Note: the PDK is modified. The flow below ran on ASAP7 with modified .lib files, in which the cells' delays, pin capacitances and power were randomly rescaled. The results are therefore not those of the original ASAP7. The other PDK files (.lef, .gds, wire RC) are unchanged.

[src/rtl/mem_arbiter.sv]
// mem_arbiter: shares one single-port RAM between instruction fetch and data access
// Ports:
//   CLK, nRST               clock (rising edge), asynchronous active-low reset
//   iREN, iaddr             instruction read request and word address
//   dREN, dWEN, daddr       data read/write request and address
//   dstore                  data write value
//   ram_ready, ramload      RAM completion strobe and read data
//   ramREN, ramWEN          RAM read/write strobes
//   ramaddr, ramstore       RAM address and write data
//   iready, iload           instruction completion pulse and fetched word
//   dready, dload           data completion pulse and read word
//   timeout_err             one-cycle pulse when the watchdog aborts an access
module mem_arbiter #(
    parameter int DSTREAK_MAX = 4,
    parameter int TIMEOUT = 64
) (
    input  logic        CLK,
    input  logic        nRST,
    input  logic        iREN,
    input  logic [31:0] iaddr,
    input  logic        dREN,
    input  logic        dWEN,
    input  logic [31:0] daddr,
    input  logic [31:0] dstore,
    input  logic        ram_ready,
    input  logic [31:0] ramload,
    output logic        ramREN,
    output logic        ramWEN,
    output logic [31:0] ramaddr,
    output logic [31:0] ramstore,
    output logic        iready,
    output logic        dready,
    output logic [31:0] iload,
    output logic [31:0] dload,
    output logic        timeout_err
);
    typedef enum logic [1:0] {IDLE, IACC, DACC} state_t;
    localparam logic [3:0] SMAX = 4'(DSTREAK_MAX);
    localparam logic [7:0] WLAST = 8'(TIMEOUT - 1);
    state_t state, next;
    logic [3:0] streak, streak_n;
    logic [7:0] wdog;
    logic [31:0] iload_q, dload_q;
    logic req, done, tmo;
    always_comb begin
        // req is the granted requester still asking; dropping it withdraws the access
        req = (state == IACC) ? iREN : (state == DACC) ? (dREN | dWEN) : 1'b0;
        done = req & ram_ready;
        tmo = req & ~ram_ready & (wdog == WLAST);
        ramREN = (state == IACC) ? iREN : (state == DACC) ? (dREN & ~dWEN) : 1'b0;
        ramWEN = (state == DACC) & dWEN;
        ramaddr = (state == IACC) ? iaddr : (state == DACC) ? daddr : '0;
        ramstore = (state == DACC) ? dstore : '0;
        iready = (state == IACC) & done;
        dready = (state == DACC) & done;
        iload = iready ? ramload : iload_q;
        dload = dready ? ramload : dload_q;
        timeout_err = tmo;
        next = state;
        streak_n = streak;
        if (state == IDLE) begin
            if (!iREN) streak_n = '0;
            // data wins unless fetch has already lost DSTREAK_MAX times in a row
            if ((dREN | dWEN) && !(iREN && streak == SMAX)) next = DACC;
            else if (iREN) next = IACC;
        end else if (done | tmo | ~req) begin
            next = IDLE;
            if (iready) streak_n = '0;
            if (dready && iREN && streak != SMAX) streak_n = streak + 4'd1;
        end
    end
    always_ff @(posedge CLK or negedge nRST) begin
        if (!nRST) begin
            state   <= IDLE;
            streak  <= '0;
            wdog    <= '0;
            iload_q <= '0;
            dload_q <= '0;
        end else begin
            state   <= next;
            streak  <= streak_n;
            // every access is entered from IDLE, so holding zero there clears it on entry
            wdog    <= (state == IDLE) ? 8'd0 : wdog + 8'd1;
            iload_q <= iload;
            dload_q <= dload;
        end
    end
endmodule

[config.mk]
export PLATFORM = asap7
export DESIGN_NAME = mem_arbiter
export DESIGN_NICKNAME = d
export VERILOG_FILES = /design/src/rtl/mem_arbiter.sv
export SDC_FILE = /design/constraint.sdc
export NUM_CORES = 1
export LEC_CHECK = 0
export ABC_CLOCK_PERIOD_IN_PS = 484
export BUFFER_PORTS_ARGS = -buffer_cell BUFx3_ASAP7_75t_R
export CAP_MARGIN = 20
export CORE_MARGIN = 1
export CORE_UTILIZATION = 42
export CORNER = TC
export CTS_BUF_LIST = BUFx4_ASAP7_75t_R
export DETAILED_ROUTE_END_ITERATION = 8
export GPL_TIMING_DRIVEN = 0
export PLACE_DENSITY = 0.9
export SYNTH_ARGS = -nofsm -noshare
export SYNTH_HDL_FRONTEND = slang
export SYNTH_SLANG_ARGS = --single-unit
export TC_NLDM_LIB_FILES = /design/modified/asap7sc7p5t_AO_RVT_TT_nldm_211120.lib /design/modified/asap7sc7p5t_INVBUF_RVT_TT_nldm_220122.lib /design/modified/asap7sc7p5t_OA_RVT_TT_nldm_211120.lib /design/modified/asap7sc7p5t_SIMPLE_RVT_TT_nldm_211120.lib /design/modified/asap7sc7p5t_SEQ_RVT_TT_nldm_220123.lib
[constraint.sdc]
# times in ps, capacitances in fF
create_clock -name CLK -period 484 [get_ports CLK]
set_input_delay 72.6 -clock CLK [delete_from_list [all_inputs] [get_ports CLK]]
set_output_delay 72.6 -clock CLK [all_outputs]
set_load 0.5 [all_outputs]
[asap7_excerpts/config.mk]
# Excerpt of asap7/config.mk
# A value set with ?= is a default, which the design's own settings replace.
export DONT_USE_CELLS          = *x1p*_ASAP7* *xp*_ASAP7*
export DONT_USE_CELLS          += SDF* ICG*
export IO_PLACER_H             ?= M4
export IO_PLACER_V             ?= M5
export PLACE_DENSITY ?= 0.60
export MIN_ROUTING_LAYER       ?= M2
export MIN_CLK_ROUTING_LAYER   ?= M4
export MAX_ROUTING_LAYER       ?= M7
[asap7_excerpts/tech.lef]
# Excerpt of asap7/lef/asap7_tech_1x_201209.lef
LAYER M2
  TYPE ROUTING ;
  DIRECTION HORIZONTAL ;
  WIDTH 0.018 ;
  PITCH 0.045 0.036 ;
END M2
LAYER M3
  TYPE ROUTING ;
  DIRECTION VERTICAL ;
  PITCH 0.036 ;
  WIDTH 0.018 ;
END M3
LAYER M4
  TYPE ROUTING ;
  DIRECTION HORIZONTAL ;
  PITCH 0.048 ;
  WIDTH 0.024 ;
END M4
LAYER M5
  TYPE ROUTING ;
  DIRECTION VERTICAL ;
  PITCH 0.048 ;
  WIDTH 0.024 ;
END M5
LAYER M6
  TYPE ROUTING ;
  DIRECTION HORIZONTAL ;
  PITCH 0.064 ;
  WIDTH 0.032 ;
END M6
LAYER M7
  TYPE ROUTING ;
  DIRECTION VERTICAL ;
  PITCH 0.064 ;
  WIDTH 0.032 ;
  TYPE ROUTING ;
  DIRECTION VERTICAL ;
END M7
# Excerpt of asap7/lef/asap7sc7p5t_28_R_1x_220121a.lef
SITE asap7sc7p5t
  CLASS CORE ;
  SIZE 0.054 BY 0.270 ;
END asap7sc7p5t
[asap7_excerpts/setRC.tcl]
# Excerpt of asap7/setRC.tcl
# Resistance in kohm and capacitance in fF, per um of wire. Final timing uses extracted values instead.
set_layer_rc -layer M2 -resistance 4.62311E-02 -capacitance 1.84542E-01
set_layer_rc -layer M3 -resistance 3.63251E-02 -capacitance 1.53955E-01
set_layer_rc -layer M4 -resistance 2.03083E-02 -capacitance 1.89434E-01
set_layer_rc -layer M5 -resistance 1.93005E-02 -capacitance 1.71593E-01
set_layer_rc -layer M6 -resistance 1.18619E-02 -capacitance 1.76146E-01
set_layer_rc -layer M7 -resistance 1.25311E-02 -capacitance 1.47030E-01
set_wire_rc -signal -resistance 3.23151E-02 -capacitance 1.73323E-01
set_wire_rc -clock -resistance 5.13971E-02 -capacitance 1.44549E-01
[asap7_excerpts/modified/cells.lib]
/* modified .lib: these are not the original PDK's values */
/* An excerpt, not the whole library; the values are the modified ones that the flow read. It holds,
   for a selection of cell families, the type with the most instances after synthesis (run 1). It
   also covers part of the worst setup path after layout (run 1). Some of that path's arcs have
   their delay table, with only the index points near the path's slews and loads. Where several
   tables fit an arc's edges, the slowest sets its delay; tables that set no delay on this path are
   left out. The other tables are samples, cut to their first index points. All files have the units
   and conditions of the first. Everything else is left out. */
/* /design/modified/asap7sc7p5t_AO_RVT_TT_nldm_211120.lib (modified) */
library (asap7sc7p5t_AO_RVT_TT_nldm_211120) {
  delay_model : table_lookup;
  capacitive_load_unit (1,ff);
  leakage_power_unit : "1pW";
  time_unit : "1ps";
  voltage_unit : "1V";
  nom_voltage : 0.7;
  lu_table_template (delay_template_7x7_x1) {
    variable_1 : input_net_transition;
    variable_2 : total_output_net_capacitance;
  }
  cell (AO22x1_ASAP7_75t_R) {
    area : 0.13122;
    leakage_power () {
      value : 119.546;
    }
    pin (Y) {
      direction : output;
      function : "(A1 * A2) + (B1 * B2)";
      max_capacitance : 46.08;
      timing () {
        related_pin : "A1";
        timing_sense : positive_unate;
        timing_type : combinational;
        cell_rise (delay_template_7x7_x1) {
          index_1 ("5, 10");
          index_2 ("0.72, 1.44");
          values ( \
            "39.5538, 46.3084", \
            "41.7821, 48.5317" \
          );
        }
      }
    }
    pin (A1) {
      direction : input;
      capacitance : 0.410615;
    }
    pin (A2) {
      direction : input;
      capacitance : 0.449434;
    }
    pin (B1) {
      direction : input;
      capacitance : 0.436625;
    }
    pin (B2) {
      direction : input;
      capacitance : 0.465786;
    }
  }
}
/* /design/modified/asap7sc7p5t_INVBUF_RVT_TT_nldm_220122.lib (modified) */
library (asap7sc7p5t_INVBUF_RVT_TT_nldm_211120) {
  lu_table_template (delay_template_7x7_x1) {
    variable_1 : input_net_transition;
    variable_2 : total_output_net_capacitance;
  }
  cell (BUFx12f_ASAP7_75t_R) {
    area : 0.26244;
    pin (Y) {
      direction : output;
      function : "A";
      max_capacitance : 368.64;
      timing () {
        related_pin : "A";
        timing_sense : positive_unate;
        timing_type : combinational;
        cell_fall (delay_template_7x7_x1) {
          index_1 ("20, 40");
          index_2 ("11.52, 23.04");
          values ( \
            "36.9303, 42.9819", \
            "46.2383, 52.4572" \
          );
        }
      }
    }
    pin (A) {
      direction : input;
      capacitance : 2.74117;
    }
  }
  cell (BUFx2_ASAP7_75t_R) {
    area : 0.0729;
    leakage_power () {
      value : 197.818;
    }
    pin (Y) {
      direction : output;
      function : "A";
      max_capacitance : 92.16;
    }
    pin (A) {
      direction : input;
      capacitance : 0.625106;
    }
  }
  cell (INVx1_ASAP7_75t_R) {
    area : 0.04374;
    leakage_power () {
      value : 94.1322;
    }
    pin (Y) {
      direction : output;
      function : "!A";
      max_capacitance : 46.08;
    }
    pin (A) {
      direction : input;
      capacitance : 0.712917;
    }
  }
  cell (INVx2_ASAP7_75t_R) {
    area : 0.05832;
    pin (Y) {
      direction : output;
      function : "!A";
      max_capacitance : 92.16;
      timing () {
        related_pin : "A";
        timing_sense : negative_unate;
        timing_type : combinational;
        cell_fall (delay_template_7x7_x1) {
          index_1 ("40, 80");
          index_2 ("1.44, 2.88, 5.76");
          values ( \
            "18.5217, 25.3938, 35.6203", \
            "24.1659, 33.672, 47.9815" \
          );
        }
      }
    }
    pin (A) {
      direction : input;
      capacitance : 1.37173;
    }
  }
}
/* /design/modified/asap7sc7p5t_OA_RVT_TT_nldm_211120.lib (modified) */
library (asap7sc7p5t_OA_RVT_TT_nldm_211120) {
  lu_table_template (delay_template_7x7_x1) {
    variable_1 : input_net_transition;
    variable_2 : total_output_net_capacitance;
  }
  power_lut_template (power_template_7x7_x1) {
    variable_1 : input_transition_time;
    variable_2 : total_output_net_capacitance;
  }
  cell (OA21x2_ASAP7_75t_R) {
    area : 0.10206;
    leakage_power () {
      value : 200.939;
    }
    pin (Y) {
      direction : output;
      function : "(A1 * B) + (A2 * B)";
      max_capacitance : 92.16;
      timing () {
        related_pin : "B";
        timing_sense : positive_unate;
        timing_type : combinational;
        when : "(A1 * !A2)";
        cell_rise (delay_template_7x7_x1) {
          index_1 ("20, 40, 80");
          index_2 ("1.44, 2.88, 5.76");
          values ( \
            "47.1846, 54.0477, 65.9809", \
            "54.782, 61.7285, 73.7663", \
            "66.1843, 73.3199, 85.4927" \
          );
        }
      }
      internal_power () {
        related_pin : "B";
        when : "(!A1 * A2)";
        rise_power (power_template_7x7_x1) {
          index_1 ("5, 10, 20");
          index_2 ("1.44, 2.88, 5.76");
          values ( \
            "0.204242, 0.214112, 0.224126", \
            "0.199888, 0.20946, 0.21973", \
            "0.194967, 0.199399, 0.210553" \
          );
        }
      }
    }
    pin (A1) {
      direction : input;
      capacitance : 0.515856;
    }
    pin (A2) {
      direction : input;
      capacitance : 0.543949;
    }
    pin (B) {
      direction : input;
      capacitance : 0.532568;
    }
  }
}
/* /design/modified/asap7sc7p5t_SIMPLE_RVT_TT_nldm_211120.lib (modified) */
library (asap7sc7p5t_SIMPLE_RVT_TT_nldm_211120) {
  lu_table_template (delay_template_7x7_x1) {
    variable_1 : input_net_transition;
    variable_2 : total_output_net_capacitance;
  }
  power_lut_template (power_template_7x7_x1) {
    variable_1 : input_transition_time;
    variable_2 : total_output_net_capacitance;
  }
  cell (AND3x1_ASAP7_75t_R) {
    area : 0.08748;
    leakage_power () {
      value : 123.935;
    }
    pin (Y) {
      direction : output;
      function : "(A * B * C)";
      max_capacitance : 46.08;
      timing () {
        related_pin : "A";
        timing_sense : positive_unate;
        timing_type : combinational;
        cell_rise (delay_template_7x7_x1) {
          index_1 ("5, 10");
          index_2 ("0.72, 1.44, 2.88");
          values ( \
            "28.9122, 33.905, 42.4435", \
            "30.6227, 35.6779, 44.1184" \
          );
        }
      }
    }
    pin (A) {
      direction : input;
      capacitance : 0.796169;
    }
    pin (B) {
      direction : input;
      capacitance : 0.74657;
    }
    pin (C) {
      direction : input;
      capacitance : 0.745591;
    }
  }
  cell (NAND2x1_ASAP7_75t_R) {
    area : 0.08748;
    leakage_power () {
      value : 134.116;
    }
    pin (Y) {
      direction : output;
      function : "(!A) + (!B)";
      max_capacitance : 46.08;
      timing () {
        related_pin : "B";
        timing_sense : negative_unate;
        timing_type : combinational;
        cell_rise (delay_template_7x7_x1) {
          index_1 ("10, 20, 40");
          index_2 ("0.72, 1.44, 2.88");
          values ( \
            "11.8895, 15.4073, 22.2795", \
            "15.5708, 19.6325, 26.5023", \
            "20.7978, 26.3394, 34.9669" \
          );
        }
      }
      internal_power () {
        related_pin : "B";
        rise_power (power_template_7x7_x1) {
          index_1 ("5, 10, 20");
          index_2 ("0.72, 1.44, 2.88");
          values ( \
            "0.170628, 0.177415, 0.182912", \
            "0.163915, 0.169233, 0.175384", \
            "0.157274, 0.161321, 0.16745" \
          );
        }
      }
    }
    pin (A) {
      direction : input;
      capacitance : 1.00999;
    }
    pin (B) {
      direction : input;
      capacitance : 1.01014;
    }
  }
  cell (NOR2x1_ASAP7_75t_R) {
    area : 0.08748;
    leakage_power () {
      value : 124.735;
    }
    pin (Y) {
      direction : output;
      function : "(!A * !B)";
      max_capacitance : 46.08;
      timing () {
        related_pin : "A";
        timing_sense : negative_unate;
        timing_type : combinational;
        cell_rise (delay_template_7x7_x1) {
          index_1 ("5, 10");
          index_2 ("0.72, 1.44, 2.88");
          values ( \
            "16.7131, 21.7654, 31.7185", \
            "19.4207, 24.5129, 34.5178" \
          );
        }
      }
    }
    pin (A) {
      direction : input;
      capacitance : 1.00136;
    }
    pin (B) {
      direction : input;
      capacitance : 1.01718;
    }
  }
  cell (OR3x1_ASAP7_75t_R) {
    area : 0.08748;
    leakage_power () {
      value : 186.706;
    }
    pin (Y) {
      direction : output;
      function : "(A) + (B) + (C)";
      max_capacitance : 46.08;
    }
    pin (A) {
      direction : input;
      capacitance : 0.556018;
    }
    pin (B) {
      direction : input;
      capacitance : 0.519878;
    }
    pin (C) {
      direction : input;
      capacitance : 0.520147;
    }
  }
  cell (OR4x1_ASAP7_75t_R) {
    area : 0.10206;
    pin (Y) {
      direction : output;
      function : "(A) + (B) + (C) + (D)";
      max_capacitance : 46.08;
      timing () {
        related_pin : "C";
        timing_sense : positive_unate;
        timing_type : combinational;
        cell_fall (delay_template_7x7_x1) {
          index_1 ("20, 40");
          index_2 ("2.88, 5.76");
          values ( \
            "96.9511, 118.489", \
            "104.428, 125.923" \
          );
        }
      }
    }
    pin (A) {
      direction : input;
      capacitance : 0.560404;
    }
    pin (B) {
      direction : input;
      capacitance : 0.518744;
    }
    pin (C) {
      direction : input;
      capacitance : 0.51491;
    }
    pin (D) {
      direction : input;
      capacitance : 0.533198;
    }
  }
  cell (TIEHIx1_ASAP7_75t_R) {
    area : 0.04374;
    leakage_power () {
      value : 1.26264;
    }
    pin (H) {
      direction : output;
      function : "1";
    }
  }
  cell (XOR2x2_ASAP7_75t_R) {
    area : 0.16038;
    leakage_power () {
      value : 495.341;
    }
    pin (Y) {
      direction : output;
      function : "(A * !B) + (!A * B)";
      max_capacitance : 92.16;
      timing () {
        related_pin : "A";
        timing_sense : positive_unate;
        timing_type : combinational;
        when : "!B";
        cell_rise (delay_template_7x7_x1) {
          index_1 ("5, 10, 20");
          index_2 ("1.44, 2.88, 5.76");
          values ( \
            "39.6434, 46.3667, 57.8894", \
            "41.7194, 48.4382, 59.9607", \
            "45.5688, 52.2562, 63.7386" \
          );
        }
      }
    }
    pin (A) {
      direction : input;
      capacitance : 0.976087;
    }
    pin (B) {
      direction : input;
      capacitance : 1.03035;
    }
  }
}
/* /design/modified/asap7sc7p5t_SEQ_RVT_TT_nldm_220123.lib (modified) */
library (asap7sc7p5t_SEQ_RVT_TT_nldm_220123) {
  lu_table_template (delay_template_7x7) {
    variable_1 : input_net_transition;
    variable_2 : total_output_net_capacitance;
  }
  power_lut_template (passive_power_template_7x1) {
    variable_1 : input_transition_time;
  }
  cell (DFFASRHQNx1_ASAP7_75t_R) {
    area : 0.37908;
    leakage_power () {
      value : 432.832;
    }
    pin (QN) {
      direction : output;
      function : "IQN";
      max_capacitance : 46.08;
      timing () {
        related_pin : "CLK";
        timing_sense : non_unate;
        timing_type : rising_edge;
        cell_rise (delay_template_7x7) {
          index_1 ("10, 20, 40, 80");
          index_2 ("2.88, 5.76, 11.52");
          values ( \
            "80.7438, 97.8145, 127.192", \
            "84.8136, 101.878, 131.28", \
            "91.5583, 108.628, 138", \
            "101.12, 118.19, 147.584" \
          );
        }
      }
    }
    pin (CLK) {
      direction : input;
      capacitance : 0.462899;
      internal_power () {
        when : "(!D * !RESETN * !SETN * !QN)";
        rise_power (passive_power_template_7x1) {
          index_1 ("5, 10");
          values ( \
            "0.250993, 0.248262" \
          );
        }
      }
    }
    pin (D) {
      direction : input;
      capacitance : 0.561679;
    }
    pin (RESETN) {
      direction : input;
      capacitance : 0.73979;
    }
    pin (SETN) {
      direction : input;
      capacitance : 1.07945;
    }
    ff (IQN,IQNN) {
      clear : "!SETN";
      clocked_on : "CLK";
      next_state : "!D";
      preset : "!RESETN";
    }
  }
}
# results with the modified .lib
* Word level (Yosys, flattened, before mapping)
Cells that the tools add are included.
** Storage, ports and cells
- Register bits after elaboration :: 78
- Bits in latches :: 0
- RAM bits :: 0
- Bits in read-only memories :: 0
- Input bits :: 134
- Output and inout bits :: 133
- Word-level logic and storage cells :: 56
- Memories :: 0
** Cells by class
- Add/sub/neg operators :: 2
- $mul :: 0
- Divide/modulo/power cells :: 0
- Order comparisons :: 0
- Equality and inequality tests :: 7
- Shift-type cells :: 0
- Muxes and demuxes :: 19
- Bitwise logic cells :: 13
- Reduce and logical (&&, ||, !) cells :: 10
** Operators by type and width (number)
- $mux W32 :: 5
- $mux W4 :: 5
- $add A8 B1 Y8 const B :: 1
- $eq A8 B6 Y1 const B :: 1
- $mux W2 :: 4
- $mux W8 :: 1
- $and A1 B1 Y1 :: 7
- $add A4 B1 Y4 const B :: 1
- $eq A4 B3 Y1 const B :: 1
- $logic_and A1 B1 Y1 :: 4
- $mux W1 :: 4
- $ne A4 B3 Y1 const B :: 1
- $ne A3 B2 Y1 const B :: 1
- $not A1 Y1 :: 3
- $or A1 B1 Y1 :: 3
- $reduce_and A3 Y1 :: 1
- $reduce_bool A3 Y1 :: 1
- $eq A2 B1 Y1 const B :: 1
- $eq A2 B2 Y1 const B :: 1
- $logic_not A2 Y1 :: 1
- $ne A2 B2 Y1 const B :: 1
- $reduce_and A2 Y1 :: 1
- $reduce_bool A2 Y1 :: 1
- $logic_not A1 Y1 :: 1

* Longest topological paths before layout
Gate-level depths: netlist (run 1).
- Depth in word-level cells :: 10
- Gate-level depth with buffers :: 6
- Mapped depth without buffers :: 5

* Worst setup path before layout (run 1)
No wires, ideal clock.
- Kind :: reg-to-output
- Start point :: register state[0]
- End point :: output dload[10]
- Data arrival time :: 408.3 ps
- Required time :: 411.4 ps
- Slack :: 3.1 ps
- Stages on the path, launching flop included :: 7
- Buffers on the path :: 2
- Cells stage by stage :: DFFASRHQNx1 INVx1 OR4x1 BUFx3 BUFx2 NAND2x1 OA21x2
** On the way
- Cells in the longest elaborated chain, start to end :: 6
- Elaborated cells between the ends (all ways) :: 7
- Classes of those cells :: eq/ne (2); mux (3); bitwise (2)
** RTL lines
- start, declared :: RTL line 40 : state_t state, next;
- start signal, assigned :: RTL line 80 : state <= next;
- $eq A2 B2 Y1 :: RTL line 47, 55
- $mux W1 (2 in a row) :: RTL line 47 : req = (state == IACC) ? iREN : (state == DACC) ? (dREN | dWEN) : 1'b0;
- $and A1 B1 Y1 :: RTL line 48 : done = req & ram_ready;
- $and A1 B1 Y1 * :: RTL line 55 : dready = (state == DACC) & done;
- $mux W32 * :: RTL line 57 : dload = dready ? ramload : dload_q;
- end, declared :: RTL line 34 : output logic [31:0] dload,
Mark *: on every way between the ends. The rest lies on a longest branch, timed or not.

* Worst setup path after layout (run 1)
- Start point :: register state[0]
- End point :: output dload[19]
The elaborated chain is that of the path after synthesis.

* The excerpt's cells in the synthesized netlist (run 1)
** Cells by type
- DFFASRHQNx1 :: number 78, area 29.568 sq um
- NAND2x1 :: number 71, area 6.211 sq um
- OA21x2 :: number 63, area 6.430 sq um
- AND3x1 :: number 40, area 3.499 sq um
- AO22x1 :: number 32, area 4.199 sq um
- BUFx2 :: number 25, area 1.822 sq um
- INVx1 :: number 11, area 0.481 sq um
- NOR2x1 :: number 6, area 0.525 sq um
- OR3x1 :: number 5, area 0.437 sq um
- XOR2x2 :: number 2, area 0.321 sq um
- OR4x1 :: number 2, area 0.204 sq um
- INVx2 :: number 1, area 0.058 sq um
- TIEHIx1 :: number 1, area 0.044 sq um
- types not in the excerpt (14) :: number 33, area 3.528 sq um
- total :: number 370, area 57.329 sq um

* Worst setup path after layout (run 1), arc by arc
With extracted wires. A load is pins plus wire; the timer also models wire resistance, so a delay can differ from the table's value at that load.
** Launch
- Kind :: reg-to-output
- Clock arrival at the launching flip-flop :: 104.4 ps
** Arc by arc
- DFFASRHQNx1 :: timing arc CLK -> QN, transitions rise -> rise, input wire delay 0.0 ps, slew at the input 35.9 ps, fanout 3, output load 3.29 fF, cell delay 92.4 ps, output arrival 196.8 ps
- INVx2 :: timing arc A -> Y, transitions rise -> fall, input wire delay 0.5 ps, slew at the input 52.7 ps, fanout 2, output load 1.71 fF, cell delay 21.7 ps, output arrival 218.9 ps
- OR4x1 :: timing arc C -> Y, transitions fall -> fall, input wire delay 0.1 ps, slew at the input 24.8 ps, fanout 3, output load 3.53 fF, cell delay 103.5 ps, output arrival 322.6 ps
- BUFx6f :: timing arc A -> Y, transitions fall -> fall, input wire delay 0.1 ps, slew at the input 67.3 ps, fanout 5, output load 10.52 fF, cell delay 58.8 ps, output arrival 381.5 ps
- BUFx12f :: timing arc A -> Y, transitions fall -> fall, input wire delay 1.5 ps, slew at the input 31.1 ps, fanout 10, output load 13.01 fF, cell delay 42.0 ps, output arrival 425.0 ps
- NAND2x1 :: timing arc B -> Y, transitions fall -> rise, input wire delay 3.0 ps, slew at the input 23.9 ps, fanout 1, output load 0.85 fF, cell delay 17.4 ps, output arrival 445.4 ps
- OA21x2 :: timing arc B -> Y, transitions rise -> rise, input wire delay 0.1 ps, slew at the input 22.5 ps, fanout 2, output load 1.64 fF, cell delay 49.0 ps, output arrival 494.5 ps
- BUFx3 :: timing arc A -> Y, transitions rise -> rise, input wire delay 0.1 ps, slew at the input 24.6 ps, fanout 1, output load 0.65 fF, cell delay 31.3 ps, output arrival 525.8 ps
** End of the path
- Data arrival time :: 525.9 ps
- Required time :: 411.4 ps
- Slack :: -114.5 ps

# results with the modified .lib
==> impl_metrics.env, run 1 <==
export IMPL_critPathLaunchType="flop"
export IMPL_fin_hold_ws_ps=11.97
export IMPL_finalNetCount=896
export IMPL_slew_viol_final=0
export IMPL_slew_limit_headroom_pct=69.41
export IMPL_critical_path_max_fanout=10
export IMPL_r2r_start="state[1]"
export IMPL_start_util_pct=43.54
export IMPL_finalHoldViolations=0
export IMPL_nFillCells=615
export IMPL_area_delta_synth_final_pct=68.39
export IMPL_hold_start="ramload[1]"
export IMPL_synth_top_cell_area_share_pct=51.58
export IMPL_synth_seq_cells=78
export IMPL_yosys_warnings=1
export IMPL_avgRoutedWirePerCell_um=2.366
export IMPL_violations="negative setup slack"
export IMPL_leakagePower_nw=128.9
export IMPL_r2r_setup_slack_ps=9
export IMPL_dp_hpwl_mm=1.557
export IMPL_die_h_um=13.68
export IMPL_skew_ps=7.482
export IMPL_synth_area_leaders="DFFASRHQNx1 52%, OA21x2 11%, NAND2x1 11%"
export IMPL_holdPathStages=2
export IMPL_rsz0062_at_grt="true"
export IMPL_placedCellCount=800
export IMPL_worst_slack_ps=-114.5
export IMPL_clockBufferDepth=2
export IMPL_final_area_um2=96.53
export IMPL_fin_setup_tns_ps=-8664
export IMPL_cts_tree="built"
export IMPL_fin_crit_ps=598.5
export IMPL_hp_class="primary input to flop"
export IMPL_routabilityCongestion=0.6344
export IMPL_final_util_pct=73.32
export IMPL_synth_cell_type_count=27
export IMPL_maxCapViolCount=0
export IMPL_synth_most_common_cell="DFFASRHQNx1"
export IMPL_root_buffer="BUFx4"
export IMPL_ios=267
export IMPL_dieArea_um2=187.2
export IMPL_async_flop_share_pct=100.0
export IMPL_netlist_area_um2=57.33
export IMPL_fin_cells=850
export IMPL_core_um2=131.7
export IMPL_timing_final_crit_share_pct=123.7
export IMPL_irDropWorstVdd_mv=3.344
export IMPL_clock_sinks=78
export IMPL_io_buffers=266
export IMPL_drive_gt1_share_pct=59.92
export IMPL_syn_area_per_cell_um2=0.1549
export IMPL_drc=0
export IMPL_route_m3_wl_um=874
export IMPL_cts_buffers=9
export IMPL_m2_length_um=593
export IMPL_htreeDepth=3
export IMPL_grt_first_pass_wirelength_mm=2.942
export IMPL_min_to="iload_q[1]"
export IMPL_via_per_inst=6.607
export IMPL_num_rows=42
export IMPL_synth_main_ff_cell="DFFASRHQNx1"
export IMPL_place_area_um2=87.12
export IMPL_critPathArrivalTime_ps=526
export IMPL_clock_latency_ps=104
export IMPL_powerDensity_nw_per_um2=11390
export IMPL_first_iter_violations=85
export IMPL_setup_viol=123
export IMPL_yosysTopAreaCell="DFFASRHQNx1"
export IMPL_timing_fmax_ghz=1.671
export IMPL_reg2reg_depth=7
export IMPL_wl_m4_um=353
export IMPL_syn_inst=370
export IMPL_wl_mm=2.011
export IMPL_worst_slew_pin_slew_ps=97.90
export IMPL_yosys_top_cells_count="78 x DFFASRHQNx1, 71 x NAND2x1, 63 x OA21x2, 40 x AND3x1, 32 x AO22x1"
export IMPL_r2r_end="streak[1]"
export IMPL_grt_max_degree=29
export IMPL_critPathRequiredTime_ps=411
export IMPL_path_class="flop to primary output"
export IMPL_dr_total_vias=5616
export IMPL_ant_nets=0
export IMPL_diodes=0
export IMPL_grt_total_usage_pct=12.54
export IMPL_overflow=0
export IMPL_clk_pin_slew_worst_paths_ps=38
export IMPL_status="complete, but fails checks"
export IMPL_cp_end_kind="primary output"
export IMPL_grt_pass1_vias=5403
export IMPL_dr_pass1_iters=4
export IMPL_die_w_um=13.68
export IMPL_seq_area_frac_synth_pct=51.58
[area by class of cell]
cell class | instances | area, um2 | share of cell area (%)
Clock inverter | 6 | 0.3353 | 0.3474
Tap cell | 84 | 2.449 | 2.537
Clock buffer | 9 | 0.9185 | 0.9515
Multi-Input combinational cell | 251 | 27.00 | 27.97
Sequential cell | 78 | 29.57 | 30.63
Inverter | 13 | 0.7727 | 0.8005
Buffer | 26 | 3.791 | 3.927
Tie cell | 78 | 3.412 | 3.534
Timing Repair Buffer | 305 | 28.29 | 29.30
[per-stage QoR]
step | power (mW) | worst slack (ps)
detailed placement | 0.9127 | -81.37
global route | 1.136 | -129.7
CTS | 1.041 | -114.5
floorplan | 0.6532 | 3.132
finish | 1.099 | -114.5
global placement | 0.9018 | -76.55
[metal layers]
layer / GRT usage (%) / share of wire (%) / up-vias
M7: 0 / 0 / -
M5: 7.178 / 9.1 / 4
M2: 24.98 / 29 / 2816
M4: 7.758 / 18 / 211
M3: 22.47 / 43 / 591
M1: - / - / 1990
M6: 0.3670 / 0.25 / 4
[cells by family after synthesis]
family	share of synthesized area, %
xor+xnor	0.8393
simple gates	21.54
compound gates	21.41
other cells	0.07630
buf+inv	4.552
flops	51.58
[cells in the final DEF (no fill, tap or decap), types with 6 or more instances in the layout]
| cell type | count |
|---|---|
| BUFx3 | 292 |
| DFFASRHQNx1 | 78 |
| TIEHIx1 | 78 |
| OA21x2 | 63 |
| NAND2x1 | 43 |
| AND3x1 | 40 |
| AO22x1 | 30 |
| NAND2x2 | 28 |
| BUFx6f | 21 |
| INVx1 | 12 |
| BUFx12f | 9 |
| BUFx4 | 9 |
| AND2x2 | 7 |
| BUFx2 | 6 |
[worst max-delay path by stage]
| stage | from | to | slack [ps] | cells after the start |
|---|---|---|---|---|
| 2_1_floorplan | state[0] | dload[10] | 3 | 6 |
| 3_3_place_gp | dWEN | dload[4] | -77 | 8 |
| 3_5_place_dp | dWEN | dload[6] | -81 | 8 |
| 4_1_cts | state[0] | dload[6] | -114 | 7 |
| 5_1_grt | state[1] | iload[20] | -130 | 7 |
| 6_report | state[0] | dload[19] | -114 | 7 |
[flip-flops by register name (all words and copies together) (netlist names)]
name     cells
dload_q     32
iload_q     32
state        2
streak       4
wdog         8
[where the power goes]
part,internal (mW),switching (mW)
registers,0.293,0.0570
logic,0.407,0.246
clock network,0.0332,0.0637
total,0.733,0.367
[timing repair]
item / CTS / global route
pin swaps: 10 / 7
setup buffers: 15 / 9
hold endpoints to repair: 14 / 0
setup endpoints to repair: 150 / 132
gates cloned: 7 / 3
resized for setup: 71 / 65
hold buffers: 2 / 0
[critical path, stage by stage (launching register included)]
cell and delay (ps):
DFFASRHQNx1 92, INVx2 22, OR4x1 104, BUFx6f 59, BUFx12f 42, NAND2x1 17
OA21x2 49, BUFx3 31
(Power assumes the default switching activity.)
==> run 2, diff against run 1 <==
- CORE_MARGIN: 1 -> 1.5
# results with the modified .lib
==> impl_metrics.env, run 2 (synthesized netlist as in run 1, its figures left out) <==
export IMPL_fin_hold_ws_ps=7.686
export IMPL_grt_max_degree=29
export IMPL_die_w_um=14.68
export IMPL_grt_total_usage_pct=10.90
export IMPL_timing_fmax_ghz=1.664
export IMPL_r2r_start="state[1]"
export IMPL_drc=0
export IMPL_ios=267
export IMPL_clk_pin_slew_worst_paths_ps=37
export IMPL_dr_total_vias=5568
export IMPL_avgRoutedWirePerCell_um=2.425
export IMPL_start_util_pct=43.34
export IMPL_ant_nets=0
export IMPL_slew_limit_headroom_pct=57.89
export IMPL_grt_first_pass_wirelength_mm=2.924
export IMPL_hp_class="primary input to asynchronous set/reset pin"
export IMPL_setup_viol=124
export IMPL_place_area_um2=87.00
export IMPL_skew_ps=6.798
export IMPL_crit_path_top_delay_cell="OR4x1"
export IMPL_status="complete, but fails checks"
export IMPL_core_um2=132.3
export IMPL_io_buffers=266
export IMPL_critPathLaunchType="flop"
export IMPL_cts_buffers=9
export IMPL_reg2reg_depth=7
export IMPL_critPathArrivalTime_ps=528
export IMPL_crit_chain="OR4x1 -> BUFx6f -> BUFx12f -> NAND2x1 -> OA21x2 -> BUFx3"
export IMPL_finalNetCount=889
export IMPL_first_iter_violations=110
export IMPL_dr_pass1_iters=3
export IMPL_cts_tree="built"
export IMPL_path_class="flop to primary output"
export IMPL_power_mw=1.077
export IMPL_final_cell_mix="286 x BUFx3, 78 x DFFASRHQNx1, 78 x TIEHIx1"
export IMPL_area_delta_synth_final_pct=64.88
export IMPL_grt_pass1_vias=5344
export IMPL_htreeDepth=3
export IMPL_drive_gt1_share_pct=56.97
export IMPL_critical_path_max_fanout=10
export IMPL_m2_length_um=603
export IMPL_rsz0062_at_grt="true"
export IMPL_pre_cts_ws_ps=-77.06
export IMPL_num_rows=42
export IMPL_worst_slack_ps=-117.1
export IMPL_fin_crit_ps=601.1
export IMPL_root_buffer="BUFx4"
export IMPL_dp_hpwl_mm=1.675
export IMPL_via_per_inst=6.597
export IMPL_irDropWorstVdd_mv=3.295
export IMPL_final_common_cell="BUFx3"
export IMPL_leakagePower_nw=124.2
export IMPL_slew_viol_final=0
export IMPL_die_h_um=14.68
export IMPL_slowest_delay_ps=107
export IMPL_wl_mm=2.047
export IMPL_timing_final_crit_share_pct=124.2
export IMPL_clock_sinks=78
export IMPL_reg_top3="dload_q (32), iload_q (32), wdog (8)"
export IMPL_dieArea_um2=215.6
export IMPL_clockBufferDepth=2
export IMPL_maxCapViolCount=0
export IMPL_final_util_pct=71.46
export IMPL_r2r_end="streak[1]"
export IMPL_critPathRequiredTime_ps=411
export IMPL_overflow=0
export IMPL_violations="negative setup slack"
export IMPL_final_area_um2=94.52
export IMPL_diodes=0
export IMPL_powerDensity_nw_per_um2=11390
export IMPL_cp_end_kind="primary output"
export IMPL_finalHoldViolations=0
export IMPL_clock_latency_ps=103
export IMPL_r2r_setup_slack_ps=7
export IMPL_routabilityCongestion=0.6321
export IMPL_worst_slew_pin_slew_ps=134.8
export IMPL_wl_m4_um=343
export IMPL_route_m3_wl_um=846
## run 2: final cells by class
type                       instances  area, um2
fill                             646      37.75
tap                               84      2.449
tie                               78      3.412
timing repair buffer             298      27.08
buffer                            26      4.068
clock buffer                      10      1.021
inverter                          13     0.7727
sequential                        78      29.57
multi-input combinational        251      25.75
clock inverter                     6     0.4082
## run 2: stage by stage
step | instances | setup TNS (ps)
floorplan | 447 | 0
global placement | 797 | -2435
detailed placement | 799 | -2711
CTS | 832 | -10712
global route | 844 | -11422
finish | 844 | -9571
## run 2: where the power goes
part	internal, mW	switching [mW]	total (mW)
Sequential	0.292	0.0472	0.340
Clock	0.0377	0.0667	0.104
Combinational	0.391	0.242	0.633
Total	0.721	0.356	1.08
## run 2: layer usage
layer	part of all wire, %	vias up	global-route usage [%]
M1	-	1977	-
M2	29	2851	20.85
M3	41	532	19.41
M4	17	208	7.467
M5	12	0	6.688
M6	0	0	0
M7	0	-	0
## run 2: how the worst max path moves through the flow
stage	from	end	cells after the start
floorplan	state[0]	dload[10]	6
global route	state[0]	iload[28]	7
CTS	state[1]	dload[16]	6
detailed placement	dWEN	dload[20]	8
global placement	dWEN	dload[12]	8
finish	state[1]	dload[11]	6
## run 2: critical path: cells and delay by family, from the launching register on
family / cells / cell delay, ps
buf+inv: 3 / 137
simple gates: 2 / 124
flops: 1 / 105
compound gates: 1 / 50
## run 2: what timing repair did
item / 4_1_cts / 5_1_grt
gates cloned: 1 / 6
setup endpoints to repair: 149 / 131
pin swaps: 4 / 5
setup buffers: 15 / 8
endpoints found under the hold margin: 23 / 0
hold buffers: 1 / 0
resized for setup: 56 / 50
==> run 3, diff against run 2 <==
- RECOVER_POWER: unset -> 25
# results with the modified .lib
==> impl_metrics.env, run 3 (synthesized netlist as in run 1, its figures left out) <==
export IMPL_first_iter_violations=110
export IMPL_diodes=0
export IMPL_critPathRequiredTime_ps=411
export IMPL_worst_slack_ps=-117.1
export IMPL_violations="negative setup slack"
export IMPL_critPathLaunchType="flop"
export IMPL_num_rows=42
export IMPL_critical_path_max_fanout=10
export IMPL_rsz0062_at_grt="true"
export IMPL_root_buffer="BUFx4"
export IMPL_hold_start="ramload[6]"
export IMPL_cts_buffers=9
export IMPL_dp_hpwl_mm=1.675
export IMPL_power_mw=1.076
export IMPL_p_comb_share_pct=58.7
export IMPL_ios=267
export IMPL_grt_first_pass_wirelength_mm=2.924
export IMPL_seqPwrFrac_pct=31.6
export IMPL_placedCellCount=799
export IMPL_final_common_cell="BUFx3"
export IMPL_drc=0
export IMPL_grt_pass1_vias=5344
export IMPL_fin_cells=844
export IMPL_dieArea_um2=215.6
export IMPL_slowest_delay_ps=107
export IMPL_p_switching_mw=0.3561
export IMPL_finalHoldViolations=0
export IMPL_r2r_setup_slack_ps=7
export IMPL_maxCapViolCount=0
export IMPL_clockBufferDepth=2
export IMPL_fin_hold_ws_ps=11.31
export IMPL_dr_pass1_iters=3
export IMPL_crit_chain="OR4x1 -> BUFx6f -> BUFx12f -> NAND2x1 -> OA21x2 -> BUFx3"
export IMPL_die_h_um=14.68
export IMPL_die_w_um=14.68
export IMPL_start_util_pct=43.34
export IMPL_cp_startpoint="state[1]"
export IMPL_cts_tree="built"
export IMPL_hp_class="primary input to flop"
export IMPL_overflow=0
export IMPL_crit_path_top_delay_cell="OR4x1"
export IMPL_slew_viol_final=0
export IMPL_intPower_mw=0.7197
export IMPL_wl_mm=2.047
export IMPL_dr_total_vias=5569
export IMPL_nFillCells=653
export IMPL_htreeDepth=3
export IMPL_r2r_start="state[1]"
export IMPL_status="complete, but fails checks"
export IMPL_routabilityCongestion=0.6321
export IMPL_slew_limit_headroom_pct=42.15
export IMPL_skew_ps=6.802
export IMPL_via_per_inst=6.598
export IMPL_avgRoutedWirePerCell_um=2.425
export IMPL_timing_fmax_ghz=1.664
export IMPL_leakagePower_nw=123.0
export IMPL_io_buffers=266
export IMPL_multi_input_area_um2=25.75
export IMPL_regArea_um2=29.57
export IMPL_reg_top3="dload_q (32), iload_q (32), wdog (8)"
export IMPL_irDropWorstVdd_mv=3.295
export IMPL_cp_end_kind="primary output"
export IMPL_clock_sinks=78
export IMPL_grt_total_usage_pct=10.90
export IMPL_area_delta_synth_final_pct=64.09
export IMPL_clock_latency_ps=103
export IMPL_cp_buffers_inverters=3
export IMPL_path_class="flop to primary output"
export IMPL_setup_viol=124
export IMPL_timing_final_crit_share_pct=124.2
export IMPL_p_sw_share_pct=33.10
export IMPL_drive_gt1_share_pct=56.97
export IMPL_fin_crit_ps=601.1
export IMPL_clk_pin_slew_worst_paths_ps=39
export IMPL_pre_cts_ws_ps=-77.06
export IMPL_final_cell_mix="285 x BUFx3, 78 x DFFASRHQNx1, 78 x TIEHIx1"
export IMPL_critPathArrivalTime_ps=528
export IMPL_cp_top_family="buffers and inverters"
export IMPL_worst_slew_pin_slew_ps=185.1
export IMPL_core_um2=132.3
export IMPL_ant_nets=0
export IMPL_powerDensity_nw_per_um2=11440
export IMPL_grt_max_degree=29
export IMPL_finalNetCount=889
export IMPL_power_frac_clock_pct=9.7
==> run 3: changes by cell type in the layout (fill, tap and decap cells not counted) <==
cell	before	now
BUFx2	6	9
BUFx3	286	285
BUFx12f	8	7
BUFx16f	1	0
==> run 3: final timing paths <==
check	endpoint	cells past startpoint
min reg2reg	wdog[4]	2
max in group asynchronous	wdog[2]	3
min	dload_q[6]	2
min in group asynchronous	iload_q[24]	2
max reg2reg	streak[1]	7
max	dload[11]	6
==> run 3: power by group through the flow <==
stage          logic (mW)  clock network, mW  registers [mW]
6_report            0.632              0.104           0.340
3_5_place_dp        0.571                  0           0.344
4_1_cts             0.603              0.106           0.336
5_1_grt             0.659              0.112           0.344
2_1_floorplan       0.313                  0           0.340
3_3_place_gp        0.562                  0           0.343
==> run 3: worst reg2reg max path: cells and delay by family, from the launching register on <==
family	cells	stage delay [ps]
AND/OR/NAND/NOR	2	103
AO/OA/AOI/OAI	2	121
buffers and inverters	3	124
flip-flops	1	105
==> run 3: what timing repair did <==
item / 4_1_cts / 5_1_grt
gates resized for setup: 56 / 50
hold buffers: 1 / 0
pin swaps: 4 / 5
setup buffers: 15 / 8
hold endpoints to repair: 23 / 0
gates cloned: 1 / 6
endpoints found under the setup margin: 149 / 131
==> run 3: stage by stage <==
step | setup TNS (ps) | instance area (um2) | util (%)
after global routing | -11422 | 94.07 | 71.12
after global placement | -2435 | 86.42 | 65.33
final | -9572 | 94.07 | 71.12
after detailed placement | -2711 | 87.00 | 65.77
after floorplan | 0 | 60.70 | -
after CTS | -10712 | 91.81 | 69.41
==> run 3: layout make-up <==
type / instances / share of cell area [%]
plain buffers: 26 / 4.324
clock buffers: 10 / 1.085
clock inverters: 6 / 0.4340
inverters: 13 / 0.8215
multi-input cells: 251 / 27.37
flip-flops and latches: 78 / 31.43
well taps: 84 / 2.604
tie cells: 78 / 3.627
repair buffers: 298 / 28.30
==> run 3: metal layers <==
metal	vias to the layer above	wire, um	track usage, %
M5	0	254	6.688
M6	0	0	0
M1	1977	-	-
M2	2854	604	20.85
M4	208	342	7.467
M7	-	0	0
M3	530	845	19.41
